===== config.mk =====
export PLATFORM = asap7
export DESIGN_NAME = int_div
export DESIGN_NICKNAME = d
export VERILOG_FILES = /design/src/rtl/int_div_pkg.sv /design/src/rtl/int_div_cseladd.sv /design/src/rtl/int_div.sv
export SDC_FILE = /design/constraint.sdc
export NUM_CORES = 1
export LEC_CHECK = 0
export ABC_AREA = 0
export BUFFER_PORTS_ARGS = -buffer_cell BUFx4_ASAP7_75t_R
export CORE_ASPECT_RATIO = 0.75
export CORE_MARGIN = 1
export CORE_UTILIZATION = 51
export CORNER = BC
export CTS_BUF_LIST = BUFx2_ASAP7_75t_R BUFx4_ASAP7_75t_R BUFx8_ASAP7_75t_R
export DETAILED_ROUTE_END_ITERATION = 12
export PLACE_DENSITY = 0.74
export REMOVE_ABC_BUFFERS = 1
export SKIP_LAST_GASP = 1
export SLEW_MARGIN = 20
export SYNTH_ARGS = -nofsm -noshare
export SYNTH_HDL_FRONTEND = slang
export SYNTH_SLANG_ARGS = --single-unit

===== constraint.sdc =====
# times in ps, capacitances in fF
create_clock -name clk -period 870 [get_ports clk]
set_clock_uncertainty 15 [all_clocks]
set_input_delay 130.5 -clock clk [delete_from_list [all_inputs] [get_ports clk]]
set_output_delay 130.5 -clock clk [all_outputs]
set_load 2 [all_outputs]

===== src/rtl/int_div_pkg.sv =====
// Shared types and constants for the iterative integer divider.
package int_div_pkg;

  localparam int unsigned XLEN_DEFAULT = 64;
  localparam int unsigned DIV_STEPS    = XLEN_DEFAULT;

  typedef enum logic [1:0] {
    IDLE = 2'd0,
    CALC = 2'd1,
    DONE = 2'd2
  } div_state_e;

endpackage


===== src/rtl/int_div_cseladd.sv =====
// Carry-select adder: each block precomputes sums for carry-in 0 and 1,
// and the rippled block carry picks one of them.
module int_div_cseladd #(
  parameter int unsigned W   = 65,
  parameter int unsigned BLK = 8
) (
  input  logic [W-1:0] a_i,
  input  logic [W-1:0] b_i,
  input  logic         cin_i,
  output logic [W-1:0] sum_o
);

  localparam int unsigned NB = (W + BLK - 1) / BLK;

  logic [NB-1:0] blk_c;

  assign blk_c[0] = cin_i;

  for (genvar g = 0; g < NB; g++) begin : g_blk
    localparam int unsigned LO = g * BLK;
    localparam int unsigned BW = ((W - LO) < BLK) ? (W - LO) : BLK;

    if (g == NB - 1) begin : g_last
      // The top block's carry-out leaves the adder, so it is not formed.
      logic [BW-1:0] s0, s1;
      assign s0 = a_i[LO +: BW] + b_i[LO +: BW];
      assign s1 = a_i[LO +: BW] + b_i[LO +: BW] + BW'(1);
      assign sum_o[LO +: BW] = blk_c[g] ? s1 : s0;
    end else begin : g_mid
      logic [BW:0] s0, s1;
      assign s0 = {1'b0, a_i[LO +: BW]} + {1'b0, b_i[LO +: BW]};
      assign s1 = {1'b0, a_i[LO +: BW]} + {1'b0, b_i[LO +: BW]} + (BW+1)'(1);
      assign sum_o[LO +: BW] = blk_c[g] ? s1[BW-1:0] : s0[BW-1:0];
      assign blk_c[g+1]      = blk_c[g] ? s1[BW]     : s0[BW];
    end
  end

endmodule


===== src/rtl/int_div.sv =====
// Restoring radix-2 integer divider, signed or unsigned, one quotient bit
// per cycle; result packs {remainder, quotient}.
module int_div
  import int_div_pkg::*;
#(
  parameter int unsigned XLEN = DIV_STEPS
) (
  input  logic              clk,
  input  logic              rst,
  input  logic [XLEN-1:0]   inp1,
  input  logic [XLEN-1:0]   inp2,
  input  logic              is_signed,
  input  logic              start,
  output logic              busy,
  output logic              ready,
  output logic [2*XLEN-1:0] int_div_out
);

  localparam int unsigned CNT_W = $clog2(XLEN);

  function automatic logic [XLEN-1:0] cond_neg(input logic [XLEN-1:0] v,
                                               input logic            en);
    return en ? (~v + XLEN'(1)) : v;
  endfunction

  div_state_e        state_q, state_d;
  logic [CNT_W-1:0]  cnt_q, cnt_d;
  logic [XLEN-1:0]   dvd_q, dvd_d;
  logic [XLEN-1:0]   dvs_q, dvs_d;
  logic              sgn_q, sgn_d;
  logic [XLEN-1:0]   quo_q, quo_d;
  logic [XLEN-1:0]   rem_q, rem_d;
  logic              busy_q, busy_d;
  logic              ready_q, ready_d;
  logic [2*XLEN-1:0] out_q, out_d;

  logic [XLEN-1:0] dvs_mag;
  logic [XLEN:0]   sub_a, sub_b, sub_diff;
  logic            step_ge;
  logic [XLEN-1:0] quo_step, rem_step;
  logic            dvs_zero, neg_quo, neg_rem, last_step;

  assign dvs_mag   = cond_neg(dvs_q, sgn_q & dvs_q[XLEN-1]);
  assign dvs_zero  = ~|dvs_q;
  assign last_step = (cnt_q == CNT_W'(XLEN - 1));
  assign neg_quo   = sgn_q & (dvd_q[XLEN-1] ^ dvs_q[XLEN-1]);
  assign neg_rem   = sgn_q & dvd_q[XLEN-1];

  // Shift the next dividend bit into the partial remainder, then trial-subtract.
  assign sub_a = {rem_q, quo_q[XLEN-1]};
  assign sub_b = ~{1'b0, dvs_mag};

  int_div_cseladd #(
    .W   (XLEN + 1),
    .BLK (8)
  ) u_sub (
    .a_i   (sub_a),
    .b_i   (sub_b),
    .cin_i (1'b1),
    .sum_o (sub_diff)
  );

  assign step_ge  = ~sub_diff[XLEN];
  assign rem_step = step_ge ? sub_diff[XLEN-1:0] : sub_a[XLEN-1:0];
  assign quo_step = {quo_q[XLEN-2:0], step_ge};

  always_ff @(posedge clk or negedge rst) begin
    if (!rst) begin
      state_q <= IDLE;
      cnt_q   <= '0;
      dvd_q   <= '0;
      dvs_q   <= '0;
      sgn_q   <= 1'b0;
      quo_q   <= '0;
      rem_q   <= '0;
      busy_q  <= 1'b0;
      ready_q <= 1'b0;
      out_q   <= '0;
    end else begin
      state_q <= state_d;
      cnt_q   <= cnt_d;
      dvd_q   <= dvd_d;
      dvs_q   <= dvs_d;
      sgn_q   <= sgn_d;
      quo_q   <= quo_d;
      rem_q   <= rem_d;
      busy_q  <= busy_d;
      ready_q <= ready_d;
      out_q   <= out_d;
    end
  end

  always_comb begin
    state_d = state_q;
    cnt_d   = cnt_q;
    dvd_d   = dvd_q;
    dvs_d   = dvs_q;
    sgn_d   = sgn_q;
    quo_d   = quo_q;
    rem_d   = rem_q;
    busy_d  = busy_q;
    ready_d = ready_q;
    out_d   = out_q;

    unique case (state_q)
      IDLE, DONE: begin
        if (start) begin
          dvd_d   = inp1;
          dvs_d   = inp2;
          sgn_d   = is_signed;
          quo_d   = cond_neg(inp1, is_signed & inp1[XLEN-1]);
          rem_d   = '0;
          cnt_d   = '0;
          busy_d  = 1'b1;
          ready_d = 1'b0;
          state_d = CALC;
        end
      end
      CALC: begin
        // A zero divisor skips the iteration and finishes on the first step.
        if (dvs_zero) begin
          out_d   = {dvd_q, {XLEN{1'b1}}};
          busy_d  = 1'b0;
          ready_d = 1'b1;
          state_d = DONE;
        end else begin
          quo_d = quo_step;
          rem_d = rem_step;
          cnt_d = cnt_q + CNT_W'(1);
          if (last_step) begin
            out_d   = {cond_neg(rem_step, neg_rem), cond_neg(quo_step, neg_quo)};
            busy_d  = 1'b0;
            ready_d = 1'b1;
            state_d = DONE;
          end
        end
      end
      default: begin
        state_d = IDLE;
        busy_d  = 1'b0;
        ready_d = 1'b0;
      end
    endcase
  end

  assign busy        = busy_q;
  assign ready       = ready_q;
  assign int_div_out = out_q;

endmodule


# Word level (Yosys, flattened, before mapping)
# Index checks and enable logic that the tools add are counted.
[word_totals]
wordCells = 102
output_inout_bits = 130
ff_bits = 395
[classes]
bitwise_logic = 11
n_addsub = 23
reduce_logical = 8
n_eq_ne = 7
mux = 43
[op_table]
columns = ["cell", "n"]
rows = [
  ["two-way mux 64 bit", 9],
  ["adder 64 x 1 -> 64 bit, second input constant", 4],
  ["two-way mux 128 bit", 2],
  ["inverter 64 bit", 4],
  ["case mux 64 bit (2 select lines)", 2],
  ["adder 8 x 8 -> 9 bit", 8],
  ["adder 9 x 1 -> 9 bit, second input constant", 8],
  ["inverter 64 -> 65 bit", 1],
  ["OR reduction 64 bit", 1],
  ["two-way mux 8 bit", 7],
  ["two-way mux 1 bit", 14],
  ["two-way mux 6 bit", 2],
  ["case mux 6 bit (2 select lines)", 1],
  ["adder 6 x 1 -> 6 bit, second input constant", 1],
  ["== test 6 bit, second input constant", 1],
  ["two-way mux 2 bit", 3],
  ["inequality test 2 bit, second input constant", 3],
  ["AND reduction 2 bit", 3],
  ["AND 1 bit", 4],
  ["case mux 1 bit (2 select lines)", 2],
  ["case mux 2 bit (2 select lines)", 1],
  ["inequality test 3 bit, second input constant", 1],
  ["AND reduction 3 bit", 1],
  ["== test 2 x 1 -> 1 bit, second input constant", 1],
  ["8 further kinds", 8],
]

# Logic depth before layout (Yosys ltp)
# Gate-level depths: netlist (run 1).
[depth]
ltp_word = 20
ltp_mapped = 38
mapped_depth_nobuf = 33

# Hierarchy
# Synthesis (run 1) repeated with hierarchy kept, for this count alone.
[unflattened]
cells_unflattened = 3307
area_unflattened_um2 = 440.812
[modules_own_cells]
columns = ["module", "area_each_um2", "cells_per_inst", "instances", "seq_area_each_um2"]
rows = [
  ["int_div", 391.765, 2895, 1, 148.978],
  ["int_div_cseladd", 49.047, 412, 1, 0.000],
]

# Worst setup path before layout (run 1)
# No wires, ideal clock.
[synth_path]
path_type = "register -> register"
startpoint = "reg sgn_q"
endpoint = "reg out_q[124], in the netlist int_div_out[124]"
slack_ps = -46.8
path_buffers = 12
path_stages_with_launch = 39
arrival_time_ps = 886.4
cell_sequence = "DFFASRHQNx1 -> OR2x2 -> BUFx2 -> BUFx2 -> BUFx2 -> BUFx2 -> BUFx2 -> BUFx2 -> BUFx2 -> AOI21x1 -> XNOR2x2 -> FAx1 -> INVx1 -> FAx1 -> INVx1 -> OR4x1 -> AND3x1 -> OA31x2 -> [... 3 more ...] -> OR3x1 -> OAI21x1 -> AO21x1 -> BUFx6f -> AO21x1 -> BUFx3 -> AO21x2 -> AO21x1 -> BUFx2 -> BUFx3 -> BUFx3 -> AND4x1 -> AO31x2 -> AND4x1 -> AND5x1 -> AO31x2 -> XNOR2x2 -> OAI21x1"
[synth_between]
elab_chain_cells = 19
[synth_lines]
columns = ["element", "line", "rtl"]
rows = [
  ["start, declared", "int_div.sv:30", "logic sgn_q, sgn_d;"],
  ["start signal, assigned", "int_div.sv:84", "sgn_q <= sgn_d;"],
  ["AND 1 bit", "int_div.sv:43", "assign dvs_mag = cond_neg(dvs_q, sgn_q & dvs_q[XLEN-1]);"],
  ["two-way mux 64 bit", "int_div.sv:23", "return en ? (~v + XLEN'(1)) : v;"],
  ["inverter 64 -> 65 bit", "int_div.sv:51", "assign sub_b = ~{1'b0, dvs_mag};"],
  ["adder 8 x 8 -> 9 bit (on tied branches)", "n/a", ""],
  ["adder 9 x 1 -> 9 bit", "int_div_cseladd.sv:32", "assign s1 = {1'b0, a_i[LO +: BW]} + {1'b0, b_i[LO +: BW]} + (BW+1)'(1);"],
  ["two-way mux 1 bit (7 in a row)", "int_div_cseladd.sv:34", "assign blk_c[g+1] = blk_c[g] ? s1[BW] : s0[BW];"],
  ["two-way mux 1 bit", "int_div_cseladd.sv:28", "assign sum_o[LO +: BW] = blk_c[g] ? s1 : s0;"],
  ["two-way mux 64 bit", "int_div.sv:64", "assign rem_step = step_ge ? sub_diff[XLEN-1:0] : sub_a[XLEN-1:0];"],
  ["inverter 64 bit", "int_div.sv:23", ""],
  ["adder 64 x 1 -> 64 bit", "int_div.sv:23", ""],
  ["two-way mux 64 bit *", "int_div.sv:23", ""],
  ["two-way mux 128 bit *", "int_div.sv:130", "if (last_step) begin"],
  ["two-way mux 128 bit *", "int_div.sv:121", "if (dvs_zero) begin"],
  ["end signal, assigned", "int_div.sv:89", "out_q <= out_d;"],
  ["end, declared", "int_div.sv:35", "logic [2*XLEN-1:0] out_q, out_d;"],
]
# Mark *: on every way between the ends. The rest lies on a longest branch, timed or not. The select of a mux whose other input is x is not followed.
# A chain may end at the register's enable or synchronous reset.

# Final worst setup path (run 1)
[layout_path]
startpoint = "reg sgn_q"
endpoint = "reg out_q[116], in the netlist int_div_out[116]"
# The elaborated chain is that of the path after synthesis.

==> summary.txt, run 1 <==
Synth
  – Syn Std Cell Area: between 400 and 500 µm²
  – Synth cell types: between 40 and 50
  – Synthesis Warnings: 1
  – Area share of the largest cell type after synthesis: approximately a third
  – Cells after Synth: around 3.4k
  – Post-synthesis async set-or-reset flop share: 100%
  – Most used DFF post-synth: DFFASRHQNx1
  – #FFs+latches synth: around 390
  – Leading area contributor after synthesis: DFFASRHQNx1
  – Syn_area_per_cell: around 0.14 µm²
  – Seq/Total Area, Yosys: 32.7%
  – Main area contributors after synthesis: DFFASRHQNx1, XNOR2x2, AO21x1

Cells and area
  – Area delta synth->final: 12.4%
  – Share of cells above drive strength 1: between 30% and 40%
  – Fin cells: between 4k and 5k
  – Multi-input logic area: between 200 and 300 µm²
  – Commonest cells after routing, fill and taps aside: DFFASRHQNx1, TIEHIx1, AO21x1, INVx1, BUFx4
  – Antenna Cells: 0
  – Fin nets: 4100
  – Reg area: about 150 µm²
  – Number of fill cells: about 4.8k

Floorplan
  – I/O pin count: ~260
  – Die H: around 28 µm
  – Die area: about 0.0010 mm²
  – Core outline area: approximately 900 µm²
  – Initial Util: between 50% and 60%
  – Die Wd: around 37 µm
  – FP Rows: 95

Worst setup path
  – Crit Path Max Fanout: 31
  – Crit path capture type: register
  – Critical setup path kind: register to register
  – CP required: between 900 and 1000 ps
  – CP Launch Type: register
  – Worst endpoint data arrival time: a little under 900 ps
  – Cell mode on critical path: AO21x1
  – Max stage delay on crit path: roughly 50 ps
  – Crit-path slowest cell: AO21x1

Global route
  – Gr ovfl total: 0
  – Vias in the first global route: between 30k and 40k
  – First-pass GRT wire length: 17.8 mm
  – Largest net degree at the start of global routing: approximately 130
  – Tot GR Track Use: around 14%

CTS
  – CTS clk-pin slew, worst paths: 13 ps
  – Clk sinks: around 390
  – TritonCTS Buffers: 46
  – H-tree Lvls: 2
  – CTS tree: built
  – Hold Buf Count CTS: 0
  – Clk buf depth: 3
  – Clock latency on the worst-skew pair: 70 ps
  – Clock Root Buffer: BUFx8

STA
  – Tcrit/Tclk final: approximately 100%
  – Slew Viols, Final: 0
  – RSZ-0062 raised after global routing: yes
  – Relative slew margins: between 15 and 20%
  – Worst slew pin tran: approximately 270 ps
  – Fmax: between 1 and 1.5 GHz
  – Final Hold Vio Count: 0
  – Min Clock Period, post-route: roughly 850 ps
  – Final setup fails: 0

Drt
  – WL M3: ~5.3 mm
  – DRT iter0 DRCs: roughly 960
  – M4 Routed Length: about 2.1 mm
  – First drt pass iteration count: 4
  – WL/cell: 2.88 µm
  – DRC: 0
  – Uppermost layer routed: M6
  – Routed vias: 35.9k
  – Final ANT Viol Nets: 0
  – Post-Route WL: ~12 mm
  – Via density: about 8.5
  – M2 wire length: approximately 4.2 mm

Run status
  – Outcome: finished, final reports clean

Placement
  – IO buf count: 261
  – Gpl congestion: between 0.6 and 0.7
  – DP Cell Count: 4122
  – HPWL after detailed placement: 9.28 mm

Hold path
  – Worst hold path class: register to register

Job
  – Max Cap Viol: 0
## sequential cells by signal, indices dropped and copies added, names as in the netlist
name         cells
quo_q           64
cnt_q            6
state_q          1
dvd_q           64
int_div_out    128
rem_q           64
busy             1
sgn_q            1
dvs_q           64
## metal layers
layer | vias to the layer above | global-route usage (%)
M1 | 12600 | -
M2 | 19800 | 34.7
M4 | 334 | 6.09
M6 | 0 | 0.0839
M7 | - | 0
M5 | 26 | 2.96
M3 | 3092 | 24.8
## critical path: cells and delay by family (launching register included)
family | cells | cell delay [ps]
AOI/OAI and AO/OA | 11 | 270
xor gates and xnor gates | 1 | 23
adders and majority gates | 3 | 58
buffers and inverters | 5 | 92
and+or+nand+nor | 9 | 287
DFF | 1 | 51
## area by class of cell
cell class	count	area share, %
Clock buffer	72	2.22
Clock inverter	10	0.128
Inverter	305	2.61
Multi-Input combinational cell	2424	53.8
Sequential cell	393	29.1
Tap cell	238	1.36
Tie cell	393	3.36
Timing Repair Buffer	373	7.42
## final timing paths
path / cells past startpoint / start / end / slack [ps]
setup / recovery: 29 / sgn_q$_DFFE_PN0P_ / int_div_out[116]$_DFFE_PN0P_ / 17
hold / removal: 1 / int_div_out[43]$_DFFE_PN0P_ / int_div_out[43]$_DFFE_PN0P_ / 24
setup reg to reg: 29 / sgn_q$_DFFE_PN0P_ / int_div_out[116]$_DFFE_PN0P_ / 17
hold reg to reg: 1 / int_div_out[43]$_DFFE_PN0P_ / int_div_out[43]$_DFFE_PN0P_ / 24
max in group asynchronous: 3 / rst / dvs_q[7]$_DFFE_PN0P_ / 582
min in group asynchronous: 1 / rst / int_div_out[53]$_DFFE_PN0P_ / 51
## synth_stat cells (2+ instances only)
cell type	n
DFFASRHQNx1	393
AO21x1	388
INVx1	305
XNOR2x2	230
BUFx2	226
AND3x1	190
NOR2x1	169
AND4x1	146
OR3x1	141
OA21x2	124
AND2x2	114
NAND2x1	109
OA211x2	94
AOI21x1	79
AOI22x1	70
AND5x1	68
XOR2x2	67
OR2x2	56
OAI22x1	53
OR4x1	50
OAI21x1	48
AO31x2	44
FAx1	32
OA31x2	21
AO32x1	20
MAJx2	20
NOR3x1	18
OR5x1	15
AOI211x1	14
BUFx3	13
NAND3x1	13
AO221x1	6
AO22x1	4
AOI221x1	4
OA22x2	4
AO211x2	3
BUFx4f	3
BUFx6f	3
OR3x2	3
AND5x2	2
## cells by family (layout without fill, tap and decap cells)
logic type	after synthesis	in the layout	share of synthesized area (%)
simple gates	1094	1094	22.8
compound gates	979	979	25.0
flops	393	393	32.7
fa+ha+maj	52	52	2.01
other cells	1	393	0.00960
buf+inv	550	760	6.97
xor+xnor	299	299	10.5
## through the flow
| stage | util [%] | area (µm²) | setup TNS, ps | hold WS, ps | setup WS (ps) |
|---|---|---|---|---|---|
| after floorplan | - | 454 | -24412 | 22.2 | -223 |
| after global routing | 57.9 | 512 | -0.595 | 24.3 | -0.595 |
| final | 57.9 | 512 | 0 | 23.8 | 17.1 |
| after global placement | 56.4 | 498 | 0 | 23.2 | 16.5 |
| after CTS | 57.7 | 510 | 0 | 23.8 | 0.693 |
| after detailed placement | 56.4 | 498 | 0 | 23.4 | 5.71 |
## timing repair
item                       in CTS  in global routing
setup endpoints to repair       0                 69
hold endpoints to repair        0                  0
setup buffers                   0                  1
resized for setup               0                 13
Power of run 1 is left out: the tool's default activity adds up to more than one toggle a clock period on the data nets, which glitch-free logic cannot reach.
==> run 2, diff against run 1 <==
==> constraint.sdc (replaced) <==
# times in ps, capacitances in fF
create_clock -name clk -period 870 [get_ports clk]
set_clock_uncertainty 15 [all_clocks]
set_input_delay 87 -clock clk [delete_from_list [all_inputs] [get_ports clk]]
set_output_delay 87 -clock clk [all_outputs]
set_load 5 [all_outputs]
==> run 2 against run 1 <==
Net effect:
- via count up 1.1%
- sequential cell count unchanged
- design area up 0.13%
- register-to-register slack worse by 4 ps
- routed wire length up 0.53%
- core utilization up 0.078 points
- first-iteration DRC count up 18%
- count of clock-buffer cells in the layout down 2
- die area unchanged
- non-clock buffer count up 3
- cell count about the same
- critical path type unchanged
- critical endpoint is now int_div_out[82]$_DFFE_PN0P_
==> summary.txt, run 2 (synthesis gave the netlist of run 1 again) <==
Floorplan
  – Core outline area: 884 µm²
  – I/O pin count: between 200 and 300
  – Die area: roughly 0.0010 mm²
  – Die Wd: about 37 µm
  – Initial Util: around half
  – Die H: about 28 µm
  – FP Rows: 95

STA
  – Final setup fails: 0
  – Fmax: 1.17 GHz
  – Hold slack: ~9.7 ps
  – Min Clock Period, post-route: approximately 860 ps
  – Setup_tns: 0 ps
  – Final Hold Vio Count: 0
  – Relative slew margins: between 20 and 30%
  – Worst slew pin tran: about 240 ps
  – Slew Viols, Final: 0
  – Tcrit/Tclk final: 98.5%
  – RSZ-0062 raised after global routing: yes

Drt
  – Via density: ~8.6
  – M4 Routed Length: about 2.1 mm
  – DRC: 0
  – WL M3: approximately 5.5 mm
  – M2 wire length: about 4.2 mm
  – Post-Route WL: ~12 mm
  – Final ANT Viol Nets: 0
  – DRT iter0 DRCs: about 1.1k
  – WL/cell: 2.90 µm
  – First drt pass iteration count: 7
  – Routed vias: approximately 36k

Worst setup path
  – Crit path capture type: register
  – Setup crit end: int_div_out[82]$_DFFE_PN0P_
  – Reg2Reg Setup Slack: 13 ps
  – Max stage delay on crit path: around 47 ps
  – Crit path launch: dvs_q[3]$_DFFE_PN0P_
  – CP required: roughly 900 ps
  – Worst reg-to-reg path cell count: 33
  – FF-to-FF End: int_div_out[82]$_DFFE_PN0P_
  – Reg2reg start: dvs_q[3]$_DFFE_PN0P_
  – Cell mode on critical path: FAx1
  – Worst endpoint data arrival time: between 800 and 900 ps
  – Crit Path Max Fanout: 33
  – Critical setup path kind: register to register
  – Crit-path slowest cell: FAx1
  – CP Launch Type: register

Cells and area
  – Final core occ: 58.0%
  – Max FFs per register: approximately 130
  – Number of fill cells: between 4k and 5k
  – Final instance area: 513 µm²
  – Commonest cells after routing, fill and taps aside: DFFASRHQNx1, TIEHIx1, AO21x1, INVx1, BUFx4
  – Share of cells above drive strength 1: a little under a third
  – Fin nets: between 4k and 5k
  – Area delta synth->final: 12.6%
  – Antenna Cells: 0

CTS
  – CTS tree: built
  – Clk sinks: 393
  – H-tree Lvls: 2
  – Clock Root Buffer: BUFx8
  – Clk buf depth: 3
  – CTS clk-pin slew, worst paths: between 10 and 15 ps
  – Clock latency on the worst-skew pair: ~72 ps
  – TritonCTS Buffers: 47

Hold path
  – Worst hold path class: primary input to asynchronous set/reset pin

Global route
  – Gr ovfl total: 0
  – Tot GR Track Use: between 10 and 15%
  – Largest net degree at the start of global routing: around 150
  – Vias in the first global route: around 31k
  – First-pass GRT wire length: between 15 and 20 mm

Placement
  – Cell Area, Placed: ~500 µm²
  – HPWL after detailed placement: slightly above 9 mm
  – Gpl congestion: roughly 0.64
  – IO buf count: roughly 260

Job
  – Max Cap Viol: 0

Run status
  – Outcome: finished, final reports clean
## run 2: repair_timing
| item | CTS | global route |
|---|---|---|
| hold buffers | 0 | 1 |
| setup buffers | 0 | 10 |
| setup endpoints to repair | 0 | 64 |
| endpoints found under the hold margin | 0 | 9 |
| resized for setup | 0 | 24 |
## run 2: critical path, delay by kind of cell, from the launching register on
family	cells	cell delay [ps]
xor+xnor	2	54
flops	1	44
simple gates	7	233
compound gates	9	192
buf+inv	8	118
fa+ha+maj	7	162
## run 2: cell type report
class / count / area (µm²) / share of cell area, %
multi-input combinational: 2424 / 276 / 53.8
sequential: 393 / 149 / 29.1
timing repair buffer: 376 / 38.4 / 7.50
tie: 393 / 17.2 / 3.35
inverter: 305 / 13.3 / 2.60
clock buffer: 70 / 10.8 / 2.11
tap: 238 / 6.94 / 1.35
clock inverter: 10 / 0.977 / 0.191
## run 2: per-layer routing
layer	vias up	share of wire (%)	GRT usage, %
M5	18	2.9	2.63
M4	328	17	5.81
M2	20000	35	34.3
M1	12700	-	-
M6	0	0.23	0.210
M3	3252	45	25.3
M7	-	0	0
## run 2: worst min-delay path by stage
stage,from,slack [ps],to
2_1_floorplan,int_div_out[15]$_DFFE_PN0P_,22,int_div_out[15]$_DFFE_PN0P_
4_1_cts,inp2[21],13,dvs_q[21]$_DFFE_PN0P_
3_3_place_gp,int_div_out[21]$_DFFE_PN0P_,23,int_div_out[21]$_DFFE_PN0P_
3_5_place_dp,int_div_out[37]$_DFFE_PN0P_,23,int_div_out[37]$_DFFE_PN0P_
6_report,rst,10,int_div_out[59]$_DFFE_PN0P_
5_1_grt,rst,5,int_div_out[59]$_DFFE_PN0P_
## run 2: through the flow
step / std cells / worst slack (ps)
after CTS: 4194 / 6.84
after floorplan: 3515 / -223
after detailed placement: 4114 / 12.7
after global placement: 4114 / 19.9
final: 4209 / 13.0
after global routing: 4209 / -4.63
Power of run 2 is left out for the same reason.
